[src/rtl/bridge_req_arbiter.sv]
// Round-robin arbiter that funnels NUM_REQ single-beat requesters onto one AHB
// master port toward the bridge, with a bounded data-phase wait and error return.
module bridge_req_arbiter #(
    parameter int NUM_REQ    = 4,
    parameter int DATA_WIDTH = 32,
    parameter int TIMEOUT    = 255
) (
    input  logic                            hclk,
    input  logic                            reset,
    input  logic [NUM_REQ-1:0]              req,
    input  logic [NUM_REQ-1:0]              req_write,
    input  logic [NUM_REQ*32-1:0]           req_addr,
    input  logic [NUM_REQ*3-1:0]            req_size,
    input  logic [NUM_REQ*DATA_WIDTH-1:0]   req_wdata,
    output logic [NUM_REQ-1:0]              gnt,
    output logic [NUM_REQ-1:0]              done,
    output logic [NUM_REQ-1:0]              err,
    output logic [DATA_WIDTH-1:0]           rdata,
    output logic                            hsel,
    output logic [1:0]                      htrans,
    output logic [31:0]                     haddr,
    output logic                            hwrite,
    output logic [2:0]                      hburst,
    output logic [2:0]                      hsize,
    output logic [DATA_WIDTH-1:0]           hwdata,
    input  logic                            hready,
    input  logic                            hresp,
    input  logic [DATA_WIDTH-1:0]           hrdata
);

    localparam int IDX_W = (NUM_REQ > 1) ? $clog2(NUM_REQ) : 1;

    localparam logic [1:0] ST_IDLE = 2'd0;
    localparam logic [1:0] ST_ADDR = 2'd1;
    localparam logic [1:0] ST_DATA = 2'd2;

    localparam logic [1:0] HTRANS_IDLE   = 2'b00;
    localparam logic [1:0] HTRANS_NONSEQ = 2'b10;

    logic [1:0]            state_reg;
    logic [IDX_W-1:0]      last_reg;
    logic [7:0]            wait_reg;
    logic [DATA_WIDTH-1:0] wdata_reg;

    logic [31:0]           addr_arr  [NUM_REQ];
    logic [2:0]            size_arr  [NUM_REQ];
    logic [DATA_WIDTH-1:0] wdata_arr [NUM_REQ];

    logic                  pick_valid;
    logic [IDX_W-1:0]      pick_idx;
    int                    cand;
    logic [IDX_W-1:0]      cand_idx;
    logic [7:0]            wait_next;

    genvar gi;
    generate
        for (gi = 0; gi < NUM_REQ; gi++) begin : g_unpack
            assign addr_arr[gi]  = req_addr[gi*32 +: 32];
            assign size_arr[gi]  = req_size[gi*3 +: 3];
            assign wdata_arr[gi] = req_wdata[gi*DATA_WIDTH +: DATA_WIDTH];
        end
    endgenerate

    // First requesting index at or after the one following the last winner.
    always_comb begin
        pick_valid = 1'b0;
        pick_idx   = '0;
        cand       = 0;
        cand_idx   = '0;
        for (int k = 0; k < NUM_REQ; k++) begin
            cand     = (int'(last_reg) + 1 + k) % NUM_REQ;
            cand_idx = cand[IDX_W-1:0];
            if (!pick_valid && req[cand_idx]) begin
                pick_valid = 1'b1;
                pick_idx   = cand_idx;
            end
        end
    end

    assign wait_next = wait_reg + 8'd1;
    assign hburst    = 3'b000;

    always_ff @(posedge hclk or posedge reset) begin
        if (reset) begin
            state_reg <= ST_IDLE;
            last_reg  <= IDX_W'(NUM_REQ - 1);
            wait_reg  <= '0;
            wdata_reg <= '0;
            gnt       <= '0;
            done      <= '0;
            err       <= '0;
            rdata     <= '0;
            hsel      <= 1'b0;
            htrans    <= HTRANS_IDLE;
            haddr     <= '0;
            hwrite    <= 1'b0;
            hsize     <= 3'b000;
            hwdata    <= '0;
        end else begin
            done <= '0;
            err  <= '0;
            case (state_reg)
                ST_IDLE: begin
                    if (pick_valid) begin
                        gnt       <= NUM_REQ'(1) << pick_idx;
                        last_reg  <= pick_idx;
                        haddr     <= addr_arr[pick_idx];
                        hwrite    <= req_write[pick_idx];
                        hsize     <= size_arr[pick_idx];
                        wdata_reg <= wdata_arr[pick_idx];
                        hsel      <= 1'b1;
                        htrans    <= HTRANS_NONSEQ;
                        state_reg <= ST_ADDR;
                    end
                end
                ST_ADDR: begin
                    if (hready) begin
                        hsel      <= 1'b0;
                        htrans    <= HTRANS_IDLE;
                        hwdata    <= hwrite ? wdata_reg : '0;
                        wait_reg  <= '0;
                        state_reg <= ST_DATA;
                    end
                end
                ST_DATA: begin
                    if (hready) begin
                        done      <= gnt;
                        err       <= hresp ? gnt : '0;
                        rdata     <= hwrite ? '0 : hrdata;
                        gnt       <= '0;
                        state_reg <= ST_IDLE;
                    end else begin
                        wait_reg <= wait_next;
                        // Abort on the edge where the count would reach TIMEOUT.
                        if (wait_next == 8'(TIMEOUT)) begin
                            done      <= gnt;
                            err       <= gnt;
                            rdata     <= '0;
                            gnt       <= '0;
                            state_reg <= ST_IDLE;
                        end
                    end
                end
                default: begin
                    gnt       <= '0;
                    hsel      <= 1'b0;
                    htrans    <= HTRANS_IDLE;
                    state_reg <= ST_IDLE;
                end
            endcase
        end
    end

endmodule
[config.mk]
export PLATFORM = asap7
export DESIGN_NAME = bridge_req_arbiter
export DESIGN_NICKNAME = d
export VERILOG_FILES = /design/src/rtl/bridge_req_arbiter.sv
export SDC_FILE = /design/constraint.sdc
export NUM_CORES = 1
export LEC_CHECK = 0
export BUFFER_PORTS_ARGS = -buffer_cell BUFx2_ASAP7_75t_R
export CAP_MARGIN = 20
export CORE_MARGIN = 2
export CORE_UTILIZATION = 40
export CORNER = TC
export CTS_CLUSTER_DIAMETER = 15
export DETAILED_ROUTE_END_ITERATION = 10
export PLACE_DENSITY = 0.69
export SKIP_CTS_REPAIR_TIMING = 1
export SYNTH_ARGS = -nofsm -noshare
export SYNTH_HDL_FRONTEND = slang
export SYNTH_SLANG_ARGS = --single-unit
[constraint.sdc]
# times in ps, capacitances in fF
create_clock -name hclk -period 929 [get_ports hclk]
set_input_delay 232.25 -clock hclk [delete_from_list [all_inputs] [get_ports hclk]]
set_output_delay 232.25 -clock hclk [all_outputs]
set_load 2 [all_outputs]
==> results of run 1 <==
-- cells in the mapped netlist, drive strengths merged --
master / instances
DFFASRHQN: 157
INV: 129
AND3: 95
BUF: 82
NAND2: 76
AO21: 65
OA21: 47
OR2: 45
AO221: 41
OAI21: 38
OR3: 38
AO22: 34
AOI221: 29
AOI22: 27
AO32: 7
AND2: 5
NOR2: 4
OA211: 3
OR4: 2
AOI21: 1
OR5: 1
TIEHI: 1
TIELO: 1
XNOR2: 1
-- cells by family (layout without fill, tap and decap cells) --
kind of cell / after synthesis / count (layout) / synth area share [%]
AND/OR/NAND/NOR: 266 / 266 / 17.8
buffers and inverters: 211 / 597 / 9.05
XOR/XNOR: 1 / 1 / 0.122
AO/OA/AOI/OAI: 292 / 292 / 27.7
other: 2 / 161 / 0.0665
flip-flops: 157 / 157 / 45.2
-- placed cells by master (no fill, tap or decap), drive strengths merged --
cell type / count
AOI21: 1
AOI22: 27
OA21: 47
NAND2: 76
TIEHI: 157
AOI221: 29
OR3: 38
AND2: 5
AO21: 65
AO32: 7
OR5: 1
OAI21: 38
DFFASRHQN: 157
AND3: 95
XNOR2: 1
TIELO: 4
INV: 139
CKINVDC: 4
AO22: 34
BUF: 454
OR2: 45
NOR2: 4
OA211: 3
AO221: 41
OR4: 2
-- power by group through the flow --
stage / Sequential, mW / Combinational [mW] / Clock (mW)
after global routing: 0.375 / 0.669 / 0.184
after detailed placement: 0.375 / 0.636 / 0
final: 0.370 / 0.633 / 0.177
after CTS: 0.370 / 0.637 / 0.179
after floorplan: 0.364 / 0.510 / 0
after global placement: 0.373 / 0.631 / 0
-- worst reg2reg max path, delay by kind of cell (launching register included) --
family,cells,stage delay [ps]
compound gates,1,20
buf+inv,1,71
simple gates,4,254
flops,1,92
-- through the flow --
stage               hold slack [ps]  worst slack (ps)  instance area, µm²  total power [mW]  utilization, %
finish                         55.9               378                 174              1.18            54.2
floorplan                      54.3              98.1                 139             0.874               -
global placement               56.5               316                 168              1.00            52.3
global route                   57.4               370                 174              1.23            54.2
CTS                            56.3               395                 174              1.19            54.2
detailed placement             56.7               314                 168              1.01            52.3
-- path summary, 6_finish.rpt --
path / startpoint / endpoint / depth (start not counted)
max: req[3] / wdata_reg[5] / 8
min reg2reg: hwdata[9] / hwdata[9] / 1
min in group asynchronous: reset / hwdata[21] / 2
max reg2reg: last_reg[0] / wdata_reg[18] / 6
max in group asynchronous: reset / hsize[2] / 3
min: hwdata[9] / hwdata[9] / 1
-- per-layer routing --
metal / track usage (%) / routed length, µm
M7: 0 / 0
M6: 0 / 0
M5: 6.38 / 456
M4: 8.34 / 796
M3: 16.6 / 1670
M2: 20.3 / 1380
-- layout make-up --
type                       instances  area (µm²)
multi-input combinational        559        60.1
tap                              132        3.85
clock inverter                    14        2.41
sequential                       157        59.5
timing repair buffer             436        32.1
clock buffer                      18        3.44
fill                            1728         147
inverter                         129        5.69
tie                              161        7.04
==> reports/summary.txt, run 1 <==
Synth Warn # - 1
mean number of vias per cell - 7.00
CTS tree - built
Num CTS Buffers - 17
GRT Util Overall - 10.3%
die area - 490 µm²
RSZ-0062 raised after global routing - no
Area Growth Syn to Fin - 32.3%
total internal power - 0.690 mW
Setup-failing EPs final - 0
Post-Syn Instances - 929
chip height - 22.1 µm
critical path fanouts, max - 64
initial drt markers - 217
share of cells above drive strength 1 - 38.7%
sequential share of the synthesized area - 45.2%
Worst path most repeated cell - BUFx3
clk sinks - 157
Finished Layout Cells - 1606
final-report max-slew violation count - 0
flop-to-flop setup slack - 471 ps
Data required, critical path - 983 ps
Final Cycle Share - 59.3%
P per Cell Area - 6780 nW/µm²
cell family with most CP delay - buffers and inverters
post-DP HPWL - 3400 µm
first-pass GRT wire length - 6170 µm
number of synthesized register bits - 157
area of the core - 321 µm²
Worst IR Drop VDD - 2400 µV
Pleak - 115 nW
GPL Wtd Cong - 0.590
skew final - 6.80 ps
status - finished, final reports clean
combinational power share - 53.7%
row cnt - 66
CTS max path bufs - 2
Max-cap violations - 0
share of the synthesized area in the top cell type - 45.2%
Antenna Nets Post-Route - 0
largest net degree at the start of global routing - 105
DRC - 0
Post-Syn Area - 132 µm²
slew margin rel. - 20.3%
vias in the first global route - 10100
GRT Residual Overflow - 0
WL per Instance - 2.68 µm
Initial Utilization - 40.9%
Clk pwr share - 15.0%
Worst Tran Pin Value - 255 ps
Max Clk Rate - 1810 MHz
die span in x - 22.1 µm
Worst setup EP type - register
placed instance count - 1574
Worst-Skew Late Latency - 86 ps
setup tns final - 0 ps
switching part of the total - 41.5%
CTS H-tree depth - 4
Final Hold Vio Count - 0
Seq pwr share - 31.3%
CP cell instances - BUFx2, OR2x2, OR3x1, BUFx3, NAND2x1, BUFx3, AOI221x1, AOI22x1
main area contributors after synthesis - DFFASRHQNx1 (45%), AND3x1 (6.3%), NAND2x1 (5.1%)
cell taking the most area after synthesis - DFFASRHQNx1
Root Driver - BUFx4
final WL - 4300 µm
worst path arrival time - 605 ps
CTS clock-pin slew for the worst setup and hold paths - 17 ps
sw power - 0.490 mW
# nets final - 1773
count of cell types in the netlist - 29
Crit-path slowest cell - BUFx3
synthesized area per cell - 0.142 µm²
ant diodes - 0
Buffers on Ports - 425
Tmin final - 551 ps
worst path bufs/invs - 3
vias after detailed routing - 11200
DR pass1 iterations - 4
IO Count - 430
WS Path Type - in2reg
CP peak stage delay - 100 ps
CP Launch Type - primary input
path type of the worst min-delay path - reg2reg
Power figures use the tool's default switching activity.
==> run 2: changes to the inputs <==
Settings changed: PLACE_DENSITY 0.69 to 0.71.
Clock period 929 ps to 490 ps, I/O delays scaled along.
==> reports/summary.txt, run 2 (same netlist as run 1, synthesis figures left out) <==
cell family with most CP delay - simple AND/OR/NAND/NOR gates (was buffers and inverters)
Buffers on Ports - 425 (unchanged)
WL per Instance - 2.63 µm (was 2.68 µm)
setup tns final - 0 ps (unchanged)
Finished Layout Cells - 1614 (was 1606)
Fill cells - 1735 (was 1728)
CTS max path bufs - 2 (unchanged)
Seq pwr share - 31.2% (was 31.3%)
multi-input logic area - 60.1 µm² (unchanged)
vias after detailed routing - 11300 (was 11200)
Clk pwr share - 15.2% (was 15.0%)
Root Driver - BUFx4 (unchanged)
# nets final - 1782 (was 1773)
mean number of vias per cell - 7.02 (was 7.00)
pre-CTS WS - 90.0 ps (was 314 ps)
die span in x - 22.1 µm (unchanged)
clk sinks - 157 (unchanged)
final-report max-slew violation count - 0 (unchanged)
RSZ-0062 raised after global routing - no (unchanged)
design area - 176 µm² (was 174 µm²)
status - finished, final reports clean (unchanged)
Data required, critical path - 548 ps (was 983 ps)
P per Cell Area - 12800 nW/µm² (was 6780 nW/µm²)
sw power - 0.936 mW (was 0.490 mW)
first-pass GRT wire length - 6110 µm (was 6170 µm)
CTS tree - built (unchanged)
vias in the first global route - 10300 (was 10100)
Worst Tran Pin Value - 259 ps (was 255 ps)
final WL - 4250 µm (was 4300 µm)
Area Growth Syn to Fin - 33.5% (was 32.3%)
share of cells above drive strength 1 - 39.1% (was 38.7%)
DR pass1 iterations - 4 (unchanged)
Final Core Density - 54.7% (was 54.2%)
switching part of the total - 41.5% (about the same)
Max Clk Rate - 2300 MHz
combinational power share - 53.6% (was 53.7%)
GRT Util Overall - 10.1% (was 10.3%)
WS Path Type - reg2reg (was in2reg)
worst path arrival time - 493 ps (was 605 ps)
post-DP HPWL - 3390 µm (was 3400 µm)
critical path fanouts, max - 84 (was 64)
skew final - 7.41 ps (was 6.80 ps)
dpl cell area - 169 µm² (was 168 µm²)
area of the core - 321 µm² (unchanged)
die area - 490 µm² (unchanged)
GRT Residual Overflow - 0 (unchanged)
most common cell after layout, fill and taps aside - BUFx2 (unchanged)
row cnt - 66 (unchanged)
Max-cap violations - 0 (unchanged)
path type of the worst min-delay path - in2reg (was reg2reg)
Crit-path slowest cell - DFFASRHQNx1 (was BUFx3)
CP Launch Type - register (was primary input)
initial drt markers - 201 (was 217)
CP peak stage delay - 90 ps (was 100 ps)
GRT M3 Usage - 16.8% (was 16.6%)
PnR worst setup slack - 55.3 ps (was 378 ps)
worst path bufs/invs - 1 (was 3)
Storage cell area - 59.5 µm² (unchanged)
Initial Utilization - 40.9% (unchanged)
Worst setup EP type - register (unchanged)
IO Count - 430 (unchanged)
grt M2 use - 19.7% (was 20.3%)
Worst IR Drop VDD - 6080 µV (was 2400 µV)
total internal power - 1.32 mW (was 0.690 mW)
Pleak - 117 nW (was 115 nW)
placed instance count - 1583 (was 1574)
final hold slack - 55.4 ps (was 55.9 ps)
GPL Wtd Cong - 0.616 (was 0.590)
chip height - 22.1 µm (unchanged)
Worst-Skew Late Latency - 87 ps (was 86 ps)
Power Total - 2.26 mW (was 1.18 mW)
ant diodes - 0 (unchanged)
largest net degree at the start of global routing - 88 (was 105)
M4 usage - 7.88% (was 8.34%)
Final Cycle Share - 88.7%
CTS H-tree depth - 4 (unchanged)
Antenna Nets Post-Route - 0 (unchanged)
GRT Max-Usage Layer - M2 (unchanged)
slew margin rel. - 19.0% (was 20.3%)
Tmin final - 435 ps
CTS clock-pin slew for the worst setup and hold paths - 20 ps (was 17 ps)
DRC - 0 (unchanged)
most frequent cells in the layout - BUFx2 (425), DFFASRHQNx1 (157), TIEHIx1 (157) (was BUFx2 (426), DFFASRHQNx1 (157), TIEHIx1 (157))
CP cell instances - AND2x2, NAND2x1, BUFx10, AOI221x1, AOI22x1 (was BUFx2, OR2x2, OR3x1, BUFx3, NAND2x1, BUFx3, AOI221x1, AOI22x1)
Num CTS Buffers - 17 (unchanged)
Setup-failing EPs final - 0 (unchanged)
Final Hold Vio Count - 0 (unchanged)
==> run 2: power groups by stage <==
stage	combinational (mW)	sequential, mW	clock, mW
after floorplan	0.967	0.688	0
after global placement	1.20	0.712	0
after detailed placement	1.21	0.714	0
after CTS	1.21	0.705	0.346
after global routing	1.27	0.714	0.358
final	1.21	0.704	0.342
==> run 2: final timing paths <==
check                      slack, ps  cells after the start    endpoint    startpoint
setup / recovery                  55                      5      hwrite  state_reg[0]
hold / removal                    55                      2   rdata[26]    hrdata[26]
setup reg to reg                  55                      5      hwrite  state_reg[0]
hold reg to reg                   56                      1  hwdata[30]    hwdata[30]
max in group asynchronous        294                      3   haddr[28]         reset
min in group asynchronous         60                      2  hwdata[14]         reset
==> run 2: cell type report <==
cell class	instances	area share [%]
sequential	157	33.9
clock inverter	13	1.57
clock buffer	18	2.03
inverter	129	3.24
tie	161	4.01
tap	132	2.19
timing repair buffer	445	18.9
multi-input combinational	559	34.2
==> run 2: per-layer routing <==
metal	part of all wire, %	wire, µm
M2	32	1360
M3	39	1660
M4	18	756
M5	11	474
M6	0	0
M7	0	0
==> run 2: worst register-to-register path, stage by stage (launching register included) <==
cell         delay, ps
DFFASRHQNx1         90
AND2x2              68
NAND2x1             51
BUFx10              44
AOI221x1           134
AOI22x1             23
==> run 3: changes to the inputs <==
Settings changed: PLACE_DENSITY 0.71 to 0.69.
Clock period 490 ps to 400 ps, I/O delays scaled along.
==> reports/summary.txt, run 3 (same netlist as run 1, synthesis figures left out) <==
Worst IR Drop VDD - 6150 µV (was 6080 µV)
CP peak stage delay - 94 ps (was 90 ps)
ant diodes - 0 (unchanged)
die area - 490 µm² (unchanged)
GRT Util Overall - 10.3% (was 10.1%)
DR pass1 iterations - 5 (was 4)
Crit-path slowest cell - DFFASRHQNx1 (unchanged)
Setup-failing EPs final - 0 (unchanged)
P per Cell Area - 15800 nW/µm² (was 12800 nW/µm²)
IO Count - 430 (unchanged)
clk sinks - 157 (unchanged)
WS Path Type - reg2reg (unchanged)
design area - 177 µm² (was 176 µm²)
Tmin final - 346 ps (was 435 ps)
CP Launch Type - register (unchanged)
skew final - 5.87 ps (was 7.41 ps)
M2 WL - 1400 µm (was 1360 µm)
vias in the first global route - 10500 (was 10300)
final WL - 4320 µm (was 4250 µm)
row cnt - 66 (unchanged)
pre-CTS WS - 33.8 ps (was 90.0 ps)
most frequent cells in the layout - BUFx2 (425), DFFASRHQNx1 (157), TIEHIx1 (157) (unchanged)
CP cell instances - AOI221x1, OAI21x1, BUFx3, AND3x1, OR2x2, OA21x2 (was AND2x2, NAND2x1, BUFx10, AOI221x1, AOI22x1)
CTS clock-pin slew for the worst setup and hold paths - 18 ps (was 20 ps)
Storage cell area - 59.5 µm² (unchanged)
M4 WL - 791 µm (was 756 µm)
DRC - 0 (unchanged)
cell depth of the worst flop-to-flop path - 6 (was 5)
path type of the worst min-delay path - in2async (was in2reg)
# nets final - 1785 (was 1782)
Final Hold Vio Count - 0 (unchanged)
routed wl M3 - 1650 µm (was 1660 µm)
initial drt markers - 156 (was 201)
worst path arrival time - 413 ps (was 493 ps)
Root Driver - BUFx4 (unchanged)
post-DP HPWL - 3440 µm (was 3390 µm)
Worst setup EP type - register (unchanged)
PnR worst setup slack - 54.2 ps (was 55.3 ps)
Power Total - 2.79 mW (was 2.26 mW)
Num CTS Buffers - 17 (unchanged)
multi-input logic area - 60.1 µm² (unchanged)
WL per Instance - 2.67 µm (was 2.63 µm)
share of cells above drive strength 1 - 39.2% (was 39.1%)
die span in x - 22.1 µm (unchanged)
Antenna Nets Post-Route - 0 (unchanged)
RSZ-0062 raised after global routing - no (unchanged)
Max Clk Rate - 2890 MHz (was 2300 MHz)
Max-cap violations - 0 (unchanged)
GPL Wtd Cong - 0.598 (was 0.616)
slew margin rel. - 43.4% (was 19.0%)
chip height - 22.1 µm (unchanged)
mean number of vias per cell - 7.06 (was 7.02)
Pleak - 118 nW (was 117 nW)
Initial Utilization - 40.9% (unchanged)
CTS tree - built (unchanged)
largest net degree at the start of global routing - 69 (was 88)
status - finished, final reports clean (unchanged)
critical path fanouts, max - 33 (was 84)
setup tns final - 0 ps (unchanged)
Fill cells - 1797 (was 1735)
dpl cell area - 170 µm² (was 169 µm²)
GRT Residual Overflow - 0 (unchanged)
Data required, critical path - 467 ps (was 548 ps)
Worst Tran Pin Value - 181 ps (was 259 ps)
Buffers on Ports - 425 (unchanged)
Worst-Skew Late Latency - 86 ps (was 87 ps)
CTS H-tree depth - 4 (unchanged)
area of the core - 321 µm² (unchanged)
most common cell after layout, fill and taps aside - BUFx2 (unchanged)
Area Growth Syn to Fin - 34.4% (was 33.5%)
Final Cycle Share - 86.4% (was 88.7%)
first-pass GRT wire length - 6240 µm (was 6110 µm)
final-report max-slew violation count - 0 (unchanged)
CTS max path bufs - 2 (unchanged)
vias after detailed routing - 11400 (was 11300)
run 3: cell count changes in the layout (fill, tap and decap cells not counted), sizes merged:
cell,change
BUF,+3
CKINVDC,+2
INV,-1
run 3: worst max-delay path, delay by kind of cell, from the launching register on:
family | cells | cell delay (ps)
AND/OR/NAND/NOR | 2 | 55
AO/OA/AOI/OAI | 3 | 110
flip-flops | 1 | 94
buffers and inverters | 1 | 56
run 3: layout make-up:
class	count	share of cell area (%)
Clock buffer	18	2.02
Clock inverter	14	1.94
Tap cell	132	2.18
Timing Repair Buffer	448	19.0
Inverter	129	3.21
Multi-Input combinational cell	559	34.0
Sequential cell	157	33.6
Tie cell	161	3.98
run 3: through the flow:
| stage | std cells | utilization [%] | hold slack (ps) |
|---|---|---|---|
| after floorplan | 1088 | - | 54.3 |
| after global placement | 1586 | 52.9 | 56.5 |
| after detailed placement | 1586 | 52.9 | 56.5 |
| after CTS | 1618 | 55.0 | 31.9 |
| after global routing | 1618 | 55.0 | 27.7 |
| final | 1618 | 55.0 | 28.2 |
run 3: per-layer routing:
layer	global-route usage, %	part of all wire (%)	vias up
M5	6.53	11	2
M2	20.8	32	5968
M6	0.164	0.16	0
M3	16.6	38	998
M4	8.11	18	287
M7	0	0	-
M1	-	-	4162
run 3: path summary, 6_finish.rpt:
check / start / to / slack (ps)
max: last_reg[0] / haddr[24] / 54
min: reset / hwdata[14] / 28
max reg2reg: last_reg[0] / haddr[24] / 54
min reg2reg: hwdata[10] / hwdata[10] / 56
max in group asynchronous: reset / hwdata[30] / 239
min in group hclk: hrdata[20] / rdata[20] / 35
run 3: where the power goes:
group	internal, mW	total, mW	switching, mW
registers	0.731	0.864	0.133
clock network	0.216	0.445	0.229
logic	0.679	1.48	0.805
total	1.63	2.79	1.17
